$ cat src/rtl/bus_seg7_scanner.sv
// bus_seg7_scanner: bus-mapped, time-multiplexed multi-digit 7-segment
// display controller.
//
// The processor writes hex digits, a dot mask, a blank mask and a control
// byte over the shared 8-bit bus. The block scans NUM_DIGITS digits, one
// slot of SCAN_DIV clocks each. Digit data is copied into shadow registers
// once per scan frame, so a frame never shows a half-updated value.
//
// Register map (NB = NUM_DIGITS/2, offsets from BASE_ADDR, write-only):
//   k < NB : DATA_k  low nibble = digit 2k, high nibble = digit 2k+1
//   NB     : DOT     bit i lights the dp of digit i
//   NB+1   : BLANK   bit i forces digit i dark
//   NB+2   : CTRL    bit0 EN, bit1 LZS, bits7:4 BRIGHT, bits3:2 reserved
//
// Ports:
//   CLK           system clock
//   RESETN        asynchronous active-low reset
//   BUS_DATA      bus write data
//   BUS_ADDR      bus address
//   BUS_WE        bus write enable, one-cycle qualifier
//   DISP_SEL_OUT  digit select, active-low one-hot (bit i = digit i)
//   DISP_OUT      segments, active-low (bit0..6 = a..g, bit7 = dp)
//
// Optional feature macro: SEG7_PWM_EN
//   defined   : a free-running 4-bit counter dims lit digits; a lit digit
//               drives only while the counter <= BRIGHT.
//   undefined : BRIGHT is stored but has no effect.
module bus_seg7_scanner #(
  parameter logic [7:0]  BASE_ADDR  = 8'hD0,
  parameter int unsigned NUM_DIGITS = 4,
  parameter int unsigned SCAN_DIV   = 100000
) (
  input  logic                  CLK,
  input  logic                  RESETN,
  input  logic [7:0]            BUS_DATA,
  input  logic [7:0]            BUS_ADDR,
  input  logic                  BUS_WE,
  output logic [NUM_DIGITS-1:0] DISP_SEL_OUT,
  output logic [7:0]            DISP_OUT
);

  localparam int unsigned NB = NUM_DIGITS / 2;
  localparam int unsigned IW = (NUM_DIGITS > 1) ? $clog2(NUM_DIGITS) : 1;
  localparam int unsigned PW = $clog2(SCAN_DIV);

  localparam logic [IW-1:0] LAST_IDX   = IW'(NUM_DIGITS - 1);
  localparam logic [PW-1:0] LAST_PRE   = PW'(SCAN_DIV - 1);
  localparam logic [7:0]    ADDR_DOT   = BASE_ADDR + 8'(NB);
  localparam logic [7:0]    ADDR_BLANK = BASE_ADDR + 8'(NB + 1);
  localparam logic [7:0]    ADDR_CTRL  = BASE_ADDR + 8'(NB + 2);

  // Bus-visible registers
  logic [4*NUM_DIGITS-1:0] data_q;
  logic [NUM_DIGITS-1:0]   dot_q;
  logic [NUM_DIGITS-1:0]   blank_q;
  logic [7:0]              ctrl_q;

  // Per-frame shadows
  logic [4*NUM_DIGITS-1:0] data_sh_q;
  logic [NUM_DIGITS-1:0]   dot_sh_q;
  logic [NUM_DIGITS-1:0]   blank_sh_q;

  // Scan state
  logic [PW-1:0] pre_q;
  logic [IW-1:0] idx_q;
  logic          tick;

  // Registered outputs
  logic [NUM_DIGITS-1:0] sel_q, sel_d;
  logic [7:0]            seg_q, seg_d;

  // Reserved CTRL bits (and BRIGHT when dimming is not built) are stored only.
  logic ctrl_unused;
  assign ctrl_unused = ^ctrl_q[7:2];

  function automatic logic [6:0] hex7(input logic [3:0] n);
    logic [6:0] s;
    case (n)
      4'h0: s = 7'h40;  4'h1: s = 7'h79;  4'h2: s = 7'h24;  4'h3: s = 7'h30;
      4'h4: s = 7'h19;  4'h5: s = 7'h12;  4'h6: s = 7'h02;  4'h7: s = 7'h78;
      4'h8: s = 7'h00;  4'h9: s = 7'h10;  4'hA: s = 7'h08;  4'hB: s = 7'h03;
      4'hC: s = 7'h46;  4'hD: s = 7'h21;  4'hE: s = 7'h06;  default: s = 7'h0E;
    endcase
    return s;
  endfunction

  // Register writes
  always_ff @(posedge CLK or negedge RESETN) begin
    if (!RESETN) begin
      data_q  <= '0;
      dot_q   <= '0;
      blank_q <= '0;
      ctrl_q  <= 8'hF1;
    end else if (BUS_WE) begin
      for (int unsigned k = 0; k < NB; k++) begin
        if (BUS_ADDR == BASE_ADDR + 8'(k)) data_q[8*k +: 8] <= BUS_DATA;
      end
      if (BUS_ADDR == ADDR_DOT)   dot_q   <= BUS_DATA[NUM_DIGITS-1:0];
      if (BUS_ADDR == ADDR_BLANK) blank_q <= BUS_DATA[NUM_DIGITS-1:0];
      if (BUS_ADDR == ADDR_CTRL)  ctrl_q  <= BUS_DATA;
    end
  end

  assign tick = (pre_q == LAST_PRE);

  // Prescaler, digit index and frame-boundary shadow capture. The shadow
  // copy samples the pre-edge register values, so a write landing on the
  // boundary edge only shows up in the following frame.
  always_ff @(posedge CLK or negedge RESETN) begin
    if (!RESETN) begin
      pre_q      <= '0;
      idx_q      <= '0;
      data_sh_q  <= '0;
      dot_sh_q   <= '0;
      blank_sh_q <= '0;
    end else begin
      pre_q <= tick ? '0 : pre_q + PW'(1);
      if (tick) begin
        if (idx_q == LAST_IDX) begin
          idx_q      <= '0;
          data_sh_q  <= data_q;
          dot_sh_q   <= dot_q;
          blank_sh_q <= blank_q;
        end else begin
          idx_q <= idx_q + IW'(1);
        end
      end
    end
  end

`ifdef SEG7_PWM_EN
  logic [3:0] pwm_q;

  always_ff @(posedge CLK or negedge RESETN) begin
    if (!RESETN) pwm_q <= '0;
    else         pwm_q <= pwm_q + 4'd1;
  end
`endif

  // Output decode for the current digit
  logic [3:0] nibble;
  logic       dot_bit;
  logic       blank_bit;
  logic       nonzero_up;  // some shadow nibble at or above idx_q is nonzero
  logic       suppress;
  logic       lit;

  always_comb begin
    nibble     = '0;
    dot_bit    = 1'b0;
    blank_bit  = 1'b0;
    nonzero_up = 1'b0;
    sel_d      = '1;
    seg_d      = 8'hFF;
    for (int unsigned j = 0; j < NUM_DIGITS; j++) begin
      if (IW'(j) == idx_q) begin
        nibble    = data_sh_q[4*j +: 4];
        dot_bit   = dot_sh_q[j];
        blank_bit = blank_sh_q[j];
      end
      if ((IW'(j) >= idx_q) && (data_sh_q[4*j +: 4] != 4'h0)) nonzero_up = 1'b1;
    end
    suppress = ctrl_q[1] && (idx_q != '0) && !nonzero_up;
    lit      = ctrl_q[0] && !blank_bit && !suppress;
`ifdef SEG7_PWM_EN
    lit      = lit && (pwm_q <= ctrl_q[7:4]);
`endif
    if (lit) begin
      for (int unsigned j = 0; j < NUM_DIGITS; j++) begin
        if (IW'(j) == idx_q) sel_d[j] = 1'b0;
      end
      seg_d = {~dot_bit, hex7(nibble)};
    end
  end

  always_ff @(posedge CLK or negedge RESETN) begin
    if (!RESETN) begin
      sel_q <= '1;
      seg_q <= 8'hFF;
    end else begin
      sel_q <= sel_d;
      seg_q <= seg_d;
    end
  end

  assign DISP_SEL_OUT = sel_q;
  assign DISP_OUT     = seg_q;

endmodule

$ cat config.mk
export PLATFORM = ihp-sg13g2
export DESIGN_NAME = bus_seg7_scanner
export DESIGN_NICKNAME = d
export VERILOG_FILES = /design/src/rtl/bus_seg7_scanner.sv
export SDC_FILE = /design/constraint.sdc
export NUM_CORES = 1
export LEC_CHECK = 0
export BUFFER_PORTS_ARGS = -buffer_cell sg13g2_buf_2
export CAP_MARGIN = 0
export CORE_ASPECT_RATIO = 0.8
export CORE_UTILIZATION = 60
export CTS_BUF_LIST = sg13g2_buf_2
export CTS_CLUSTER_DIAMETER = 200
export CTS_CLUSTER_SIZE = 8
export DETAILED_ROUTE_END_ITERATION = 8
export PLACE_DENSITY = 0.83
export SLEW_MARGIN = 20
export SYNTH_ARGS = -nofsm -noshare
export SYNTH_HDL_FRONTEND = slang
export SYNTH_SLANG_ARGS = --single-unit
export TNS_END_PERCENT = 10
$ cat constraint.sdc
create_clock -name CLK -period 2.3 [get_ports CLK]
set_input_delay 0.46 -clock CLK [delete_from_list [all_inputs] [get_ports CLK]]
set_output_delay 0.46 -clock CLK [all_outputs]
set_load 0.01 [all_outputs]
======== Word level (Yosys, flattened, before mapping) ========
Memory sizes are Yosys's and may differ from the RTL's.
Index checks and enable logic that the tools add are counted.
word-level totals
  logic and storage cells ................. 75
  memories kept ........................... 1
  output and inout port bits .............. 12
  input port bits ......................... 19
  bits in read-only memories .............. 112
  register bits ........................... 81
operators by class
  bitwise gates (word level) .............. 1
  muxes and demuxes ....................... 24
  $lt $le $gt $ge ......................... 3
  reductions and logical operators ........ 22
  equality and inequality tests ........... 10
  $add $sub $neg .......................... 2
memory list
  memory           depth  bits a word  rd ports  clocked after Yosys merged registers in  wr ports  RTL line  source
  (no name shown)  16     7            1         0                                        0         78        case (n)
operators with widths
  kind                                                                   count
  8-bit equality test (second input constant)                            5
  4-bit two-way mux                                                      5
  17-bit by 1-bit adder with 17-bit output (second input constant)       1
  17-bit equality test (second input constant)                           1
  17-bit two-way mux                                                     1
  1-bit two-way mux                                                      16
  4-bit nonzero test                                                     4
  2-bit AND reduction                                                    6
  8-bit two-way mux                                                      1
  1-bit logical AND                                                      7
  2-bit equality test (first input constant)                             2
  1-bit by 2-bit >= comparator with 1-bit output (first input constant)  2
  1-bit logical NOT                                                      3
  2-bit by 1-bit adder with 2-bit output (second input constant)         1
  1-bit by 2-bit equality test with 1-bit output (first input constant)  1
  2-bit equality test (second input constant)                            1
  2-bit >= comparator (first input constant)                             1
  2-bit logical NOT                                                      1
  2-bit two-way mux                                                      1
  2-bit nonzero test                                                     1
  1-bit NOT                                                              1

======== Logic depth before layout (Yosys ltp) ========
Gate-level depths: netlist of run 1.
  word-level depth ........................ 11
  mapped depth ............................ 7
  depth with buffers taken out ............ 5

======== Worst setup path after synthesis of run 1 ========
Ideal clock, no wire load.
  kind .................................... input -> register
  from .................................... input BUS_ADDR[3]
  to ...................................... register data_q[1]
  setup time .............................. 0.118 ns
  arrival time ............................ 1.196 ns
  data required time ...................... 2.182 ns
  cell stages on the path ................. 4
  path slack .............................. 0.986 ns
  path buffers ............................ 0
  cell sequence ........................... nand2b_1 nor4_2 nand2_1 mux2_1
between the ends
  word-level cells in the longest chain between the ends .. 2
ends and longest elaborated chain
  what                           RTL line  source
  start, declared                36        input logic [7:0] BUS_ADDR,
  8-bit equality test            96        if (BUS_ADDR == BASE_ADDR + 8'(k)) data_q[8*k +: 8] <= BUS_DATA;
  2-bit AND reduction (no line)  n/a
  end signal, assigned           90        data_q <= '0;
  end signal, assigned by index  96
  end, declared                  53        logic [4*NUM_DIGITS-1:0] data_q;
Every way passes these cells.
A chain may end at the register's enable or synchronous reset.

======== Final worst setup path of run 1 ========
  from .................................... register idx_q[1]
  to ...................................... register seg_q[1] (netlist: DISP_OUT[1])
between the ends
  word-level cells in the longest chain between the ends .. 11
  elaborated cells between the ends (all ways) .. 32
  those cells by class .................... 3 x order compare; 3 x eq/ne; 13 x mux; 12 x reduce/logical; 1 x memory
ends and longest elaborated chain
  what                                                                        RTL line  source
  start, declared                                                             65        logic [IW-1:0] idx_q;
  start signal, assigned                                                      125       idx_q <= idx_q + IW'(1);
  parallel branches: the longest is 10 deep, another holds memory 16 x 7 bit  n/a
  8-bit two-way mux *                                                         168       if (lit) begin
  end signal, assigned                                                        182       seg_q <= seg_d;
  end, declared                                                               70        logic [7:0] seg_q, seg_d;
Mark *: on every way between the ends.

==> results of run 1 <==
==> sequential cells by signal, indices dropped and copies added (netlist names) <==
signal / cells
DISP_OUT: 8
ctrl_q: 2
dot_sh_q: 4
DISP_SEL_OUT: 4
blank_q: 4
idx_q: 2
blank_sh_q: 4
data_sh_q: 16
dot_q: 4
data_q: 16
pre_q: 17
==> routing by layer <==
layer / GRT usage / up-vias
Metal5: 0 / -
Metal4: 0.00123 / 0
Metal3: 0.115 / 33
Metal2: 0.161 / 1000
Metal1: - / 1179
==> critical path: stages (launching register included) <==
cell,delay (ps)
dfrbpq_1,290
buf_1,240
mux4_1,340
buf_1,150
nor2_1,170
xnor2_1,100
a221oi_1,140
==> synthesized netlist by cell type (all sizes together) (5+ instances only) <==
master | instances | area [um2]
nor2 | 19 | 145
dfrbpq | 81 | 3970
nand3 | 5 | 45.4
nor3 | 6 | 68.9
xnor2 | 13 | 189
xor2 | 6 | 87.1
inv | 20 | 109
o21ai | 7 | 63.5
buf | 11 | 125
mux4 | 6 | 229
mux2 | 48 | 878
nor4 | 6 | 87.1
a221oi | 7 | 102
nand2 | 19 | 138
==> metrics by stage <==
stage | hold WS (ps) | utilization | worst slack [ps] | instances | instance area [um2]
floorplan | 263 | - | 986 | 279 | 6510
global placement | 277 | 0.649 | 802 | 323 | 6840
detailed placement | 287 | 0.649 | 752 | 323 | 6840
CTS | 251 | 0.671 | 734 | 355 | 7070
global route | 227 | 0.671 | 631 | 355 | 7070
finish | 275 | 0.671 | 728 | 355 | 7070
==> cell families (layout without fill, tap and decap cells) <==
family                    count (synthesis)  in the layout
AOI/OAI and AO/OA                        16             16
xor gates and xnor gates                 19             19
buffers and inverters                    31            107
DFF                                      81             81
muxes                                    54             54
and+or+nand+nor                          78             78
==> cell usage in the layout, fill, tap and decap left out <==
cell type  instances
a21oi_1            2
nor4_2             2
o21ai_1            7
mux2_1            44
nand4_1            4
nor2b_1            3
and4_1             2
buf_1             24
or4_1              1
xnor2_1           13
nand2b_1           3
nor3_2             2
nor2_2             2
xor2_1             6
nor3_1             4
or3_1              2
buf_2             48
nor2_1            17
inv_1             35
dfrbpq_1          81
nand2_1           19
mux4_1             6
nand3b_1           3
mux2_2             4
nor4_1             4
nor2b_2            1
nand3_1            5
and2_1             4
a221oi_1           7
==> area by class of cell <==
type	instances	share of cell area
clock buffer	17	0.0218
clock inverter	15	0.0115
timing repair buffer	55	0.0644
multi-input combinational	167	0.326
sequential	81	0.561
inverter	20	0.0154
==> power by group <==
group / switching (mW) / internal (mW) / total (mW)
Combinational: 0.0392 / 0.0294 / 0.0686
Sequential: 0.0100 / 1.91 / 1.92
Clock: 0.308 / 0.164 / 0.471
==> final timing paths <==
kind | startpoint | to | slack (ps) | cells after the start
max | idx_q[1] | DISP_OUT[1] | 730 | 6
min | BUS_DATA[0] | ctrl_q[0] | 270 | 2
max reg2reg | idx_q[1] | DISP_OUT[1] | 730 | 6
min reg2reg | dot_q[0] | dot_q[0] | 300 | 2
max in group asynchronous | RESETN | DISP_OUT[0] | 1380 | 4
min in group asynchronous | RESETN | data_q[8] | 330 | 1
==> flow_metrics.env, run 1 <==
export IMPL_status="finished with violations"
export IMPL_violations="fanout limit"
export IMPL_critPathMaxFanout=7
export IMPL_rsz0062_at_grt="no"
export IMPL_regArea_mm2=0.00397
export IMPL_start_util=0.617
export IMPL_drt_first_pass_iters=4
export IMPL_critPathKind="register to register"
export IMPL_worstHoldPathType="input port to register"
export IMPL_maxSlewHeadroom=0.871
export IMPL_power_density_mw_per_mm2=347
export IMPL_taps=0
export IMPL_syn_area_per_cell_um2=23.3
export IMPL_grt_overflow_total=0
export IMPL_clock_sinks=81
export IMPL_clk_latency_ps=330
export IMPL_cts_resized=0
export IMPL_final_layout_size_suffix_gt1_frac=0.166
export IMPL_cts_root_buf="buf_2"
export IMPL_postCtsHoldBufs=0
export IMPL_syn_nets=298
export IMPL_routedWlPerCell_um=25.3
export IMPL_yosys_cell_types_count=31
export IMPL_synth_compound_area_frac=0.0282
export IMPL_p_total_mw=2.46
export IMPL_synth_xor_area_share=0.0424
export IMPL_cp_end_kind="register"
export IMPL_synth_comb_area_leader="multiplexers"
export IMPL_routed_wl_metal3_um=4420
export IMPL_routed_via_density=6.23
export IMPL_top_layer="Metal4"
export IMPL_io_pins=31
export IMPL_wl_um=8970
export IMPL_routedLengthmetal2_um=4440
export IMPL_ys_warn_count=1
export IMPL_setup_viol=0
export IMPL_required_ps=2490
export IMPL_cts_clk_slew_worst_paths_ps=80
export IMPL_hold_viol=0
export IMPL_post_route_period_util=0.683
export IMPL_worstSetupStartpointType="register"
export IMPL_rows=24
export IMPL_vdd_ir_drop_max_uv=2600
export IMPL_fin_skew_ps=18.0
export IMPL_die_width_um=151
export IMPL_grt_max_degree=17
export IMPL_dp_hpwl_um=6810
export IMPL_dr_total_vias=2212
export IMPL_grt_pass1_wl_um=14800
export IMPL_first_iter_violations=109
export IMPL_antenna_found_initial=0
export IMPL_synth_mux_area_frac=0.170
export IMPL_area_growth_pct=8.70
export IMPL_die_h_um=128
export IMPL_synth_seq_area_share=0.610
export IMPL_numCtsBuffers=17
export IMPL_gp_congestion=0.539
export IMPL_netlist_instances=279
export IMPL_io_buffers=30
export IMPL_wl_metal4_um=112
export IMPL_final_nets=361
export IMPL_slew_viol_final=0
export IMPL_final_fill_count=479
export IMPL_cts_setup_buffers=0
export IMPL_yosys_register_bits=81
export IMPL_tightest_slew_ps=323
export IMPL_drv_fanout=1
export IMPL_die_area_mm2=0.0194
export IMPL_fp_coreArea_mm2=0.0105
export IMPL_grt_use_total=0.0677
export IMPL_synth_simple_area_share=0.113
export IMPL_arrival_ps=1760
export IMPL_multi_input_area_mm2=0.00230
export IMPL_n_antenna_cell=0
export IMPL_drc_errors=0
export IMPL_max_clock_freq_ghz=0.636
export IMPL_cts_tree="built"
export IMPL_ant_nets=0
export IMPL_grt_pass1_vias=2394
export IMPL_drv_cap=0
export IMPL_tns_ps=0
export IMPL_power_leakage_nw=255
export IMPL_synth_top_flop_cell="dfrbpq_1"
export IMPL_htreeDepth=4
export IMPL_fin_crit_ps=1570
export IMPL_syn_area_mm2=0.00651
export IMPL_cts_max_path_buffers=2
(Power assumes the default switching activity.)
==> inputs of run 2 (changes only) <==
- clock period: 2.3 -> 1.6 ns (I/O delays scaled with it)
==> run 2 against run 1 <==
Against the previous run: clock power up 44%; cell count up 1.7%; first-iteration DRC count is 10% higher; power increased by 44%; sequential cell count is the same; critical path depth shrank 1; the flow still finishes with violations (fanout limit); largest power group unchanged; register-to-register slack got worse by 530 ps; routed wire length is 1.9% lower; core utilization up 0.62 points; highest routed layer unchanged; die area stayed put.
==> flow_metrics.env, run 2 (synthesis gave the netlist of run 1 again) <==
export IMPL_use_metal2=0.156
export IMPL_fin_skew_ps=9.50
export IMPL_routedWlPerCell_um=24.4
export IMPL_cts_max_path_buffers=2
export IMPL_grt_overflow_total=0
export IMPL_htreeDepth=4
export IMPL_maxSlewHeadroom=0.879
export IMPL_r2r_cells=5
export IMPL_hold_ws_ps=129
export IMPL_post_route_cell_area_mm2=0.00714
export IMPL_status="finished with violations"
export IMPL_slew_viol_final=0
export IMPL_mostFrequentLayoutCell="dfrbpq_1"
export IMPL_layout_common_cells="81 x dfrbpq_1, 51 x buf_2, 44 x mux2_1, 35 x inv_1, 26 x buf_1"
export IMPL_wl_um=8800
export IMPL_first_iter_violations=120
export IMPL_vdd_ir_drop_max_uv=4220
export IMPL_rows=24
export IMPL_cpMaxStageDelayCell="dfrbpq_1"
export IMPL_r2r_start="idx_q[1]"
export IMPL_drv_fanout=1
export IMPL_hold_start="BUS_DATA[0]"
export IMPL_cts_clk_slew_worst_paths_ps=70
export IMPL_area_growth_pct=9.70
export IMPL_critPathKind="register to register"
export IMPL_postCtsHoldBufs=0
export IMPL_cts_setup_buffers=0
export IMPL_largestRegisters="pre_q x17, data_q x16, data_sh_q x16"
export IMPL_fin_crit_ps=1400
export IMPL_hold_depth=2
export IMPL_top_usage_layer="Metal2"
export IMPL_cts_root_buf="buf_2"
export IMPL_numCtsBuffers=17
export IMPL_ant_nets=0
export IMPL_regToRegEndpoint="data_sh_q[1]"
export IMPL_required_ps=1820
export IMPL_antenna_found_initial=0
export IMPL_arrival_ps=1620
export IMPL_die_area_mm2=0.0194
export IMPL_final_nets=367
export IMPL_worstHoldPathType="input port to register"
export IMPL_path_cells="nand2_1 -> nor4_2 -> buf_8 -> buf_1 -> mux2_1"
export IMPL_r2r_slack_ps=200
export IMPL_fp_coreArea_mm2=0.0105
export IMPL_grt_use_total=0.0674
export IMPL_grt_max_degree=17
export IMPL_final_layout_size_suffix_gt1_frac=0.175
export IMPL_crit_buf_inv=2
export IMPL_taps=0
export IMPL_worstSetupStartpointType="register"
export IMPL_slowest_delay_ps=340
export IMPL_fin_ws_ps=198
export IMPL_grt_pass1_wl_um=14500
export IMPL_grt_pass1_vias=2425
export IMPL_die_width_um=151
export IMPL_drc_errors=0
export IMPL_largest_reg_flops=17
export IMPL_clk_latency_ps=330
export IMPL_hold_path_end="ctrl_q[0]"
export IMPL_drt_first_pass_iters=4
export IMPL_place_area_mm2=0.00690
export IMPL_critPathMaxFanout=8
export IMPL_dr_total_vias=2230
export IMPL_regArea_mm2=0.00397
export IMPL_tns_ps=0
export IMPL_gp_congestion=0.546
export IMPL_setup_viol=0
export IMPL_n_antenna_cell=0
export IMPL_clock_sinks=81
export IMPL_final_fill_count=465
export IMPL_dp_hpwl_um=6700
export IMPL_hold_viol=0
export IMPL_die_h_um=128
export IMPL_io_buffers=30
export IMPL_io_pins=31
export IMPL_tightest_slew_ps=303
export IMPL_drv_cap=0
export IMPL_dp_slack_ps=195
export IMPL_post_route_period_util=0.876
export IMPL_grtUsagemetal4=0
export IMPL_grt_use_metal3=0.119
export IMPL_rsz0062_at_grt="no"
export IMPL_cts_tree="built"
export IMPL_cp_end_kind="register"
export IMPL_violations="fanout limit"
export IMPL_multi_input_area_mm2=0.00230
export IMPL_max_clock_freq_ghz=0.713
export IMPL_start_util=0.617
export IMPL_largest_register="pre_q"
export IMPL_cts_resized=0
export IMPL_p_total_mw=3.53
export IMPL_power_leakage_nw=252
export IMPL_routed_via_density=6.18
export IMPL_cp_top_family="simple AND/OR/NAND/NOR gates"
export IMPL_power_density_mw_per_mm2=495
==> run 2: cell type report <==
type / instances / share of cell area
Clock buffer: 17 / 0.0216
Clock inverter: 15 / 0.0114
Inverter: 20 / 0.0153
Multi-Input combinational cell: 167 / 0.323
Sequential cell: 81 / 0.556
Timing Repair Buffer: 61 / 0.0730
==> run 2: worst max-delay path by stage <==
stage,from,end,cells after the start
detailed placement,BUS_ADDR[3],data_q[9],6
global route,idx_q[1],data_sh_q[1],5
finish,idx_q[1],data_sh_q[1],5
global placement,idx_q[1],data_sh_q[6],5
floorplan,pre_q[0],data_sh_q[14],5
CTS,idx_q[1],data_sh_q[1],5
==> run 2: power breakdown <==
| group | switching, mW | internal [mW] |
|---|---|---|
| logic | 0.0568 | 0.0445 |
| registers | 0.0142 | 2.74 |
| clock network | 0.440 | 0.235 |
| total | 0.511 | 3.02 |
==> run 2: layer usage <==
| layer | routed length, um | vias up |
|---|---|---|
| Metal5 | 0 | - |
| Metal4 | 111 | 0 |
| Metal3 | 4380 | 29 |
| Metal1 | - | 1186 |
| Metal2 | 4310 | 1015 |
==> run 2: stage by stage <==
| stage | util | std cells |
|---|---|---|
| after floorplan | - | 279 |
| after global placement | 0.655 | 329 |
| after detailed placement | 0.655 | 329 |
| after CTS | 0.677 | 361 |
| after global routing | 0.677 | 361 |
| final | 0.677 | 361 |
==> run 2: worst reg2reg max path: stages, from the launching register on <==
cell and delay [ps]:
dfrbpq_1 340, nand2_1 200, nor4_2 220, buf_8 130, buf_1 200, mux2_1 210
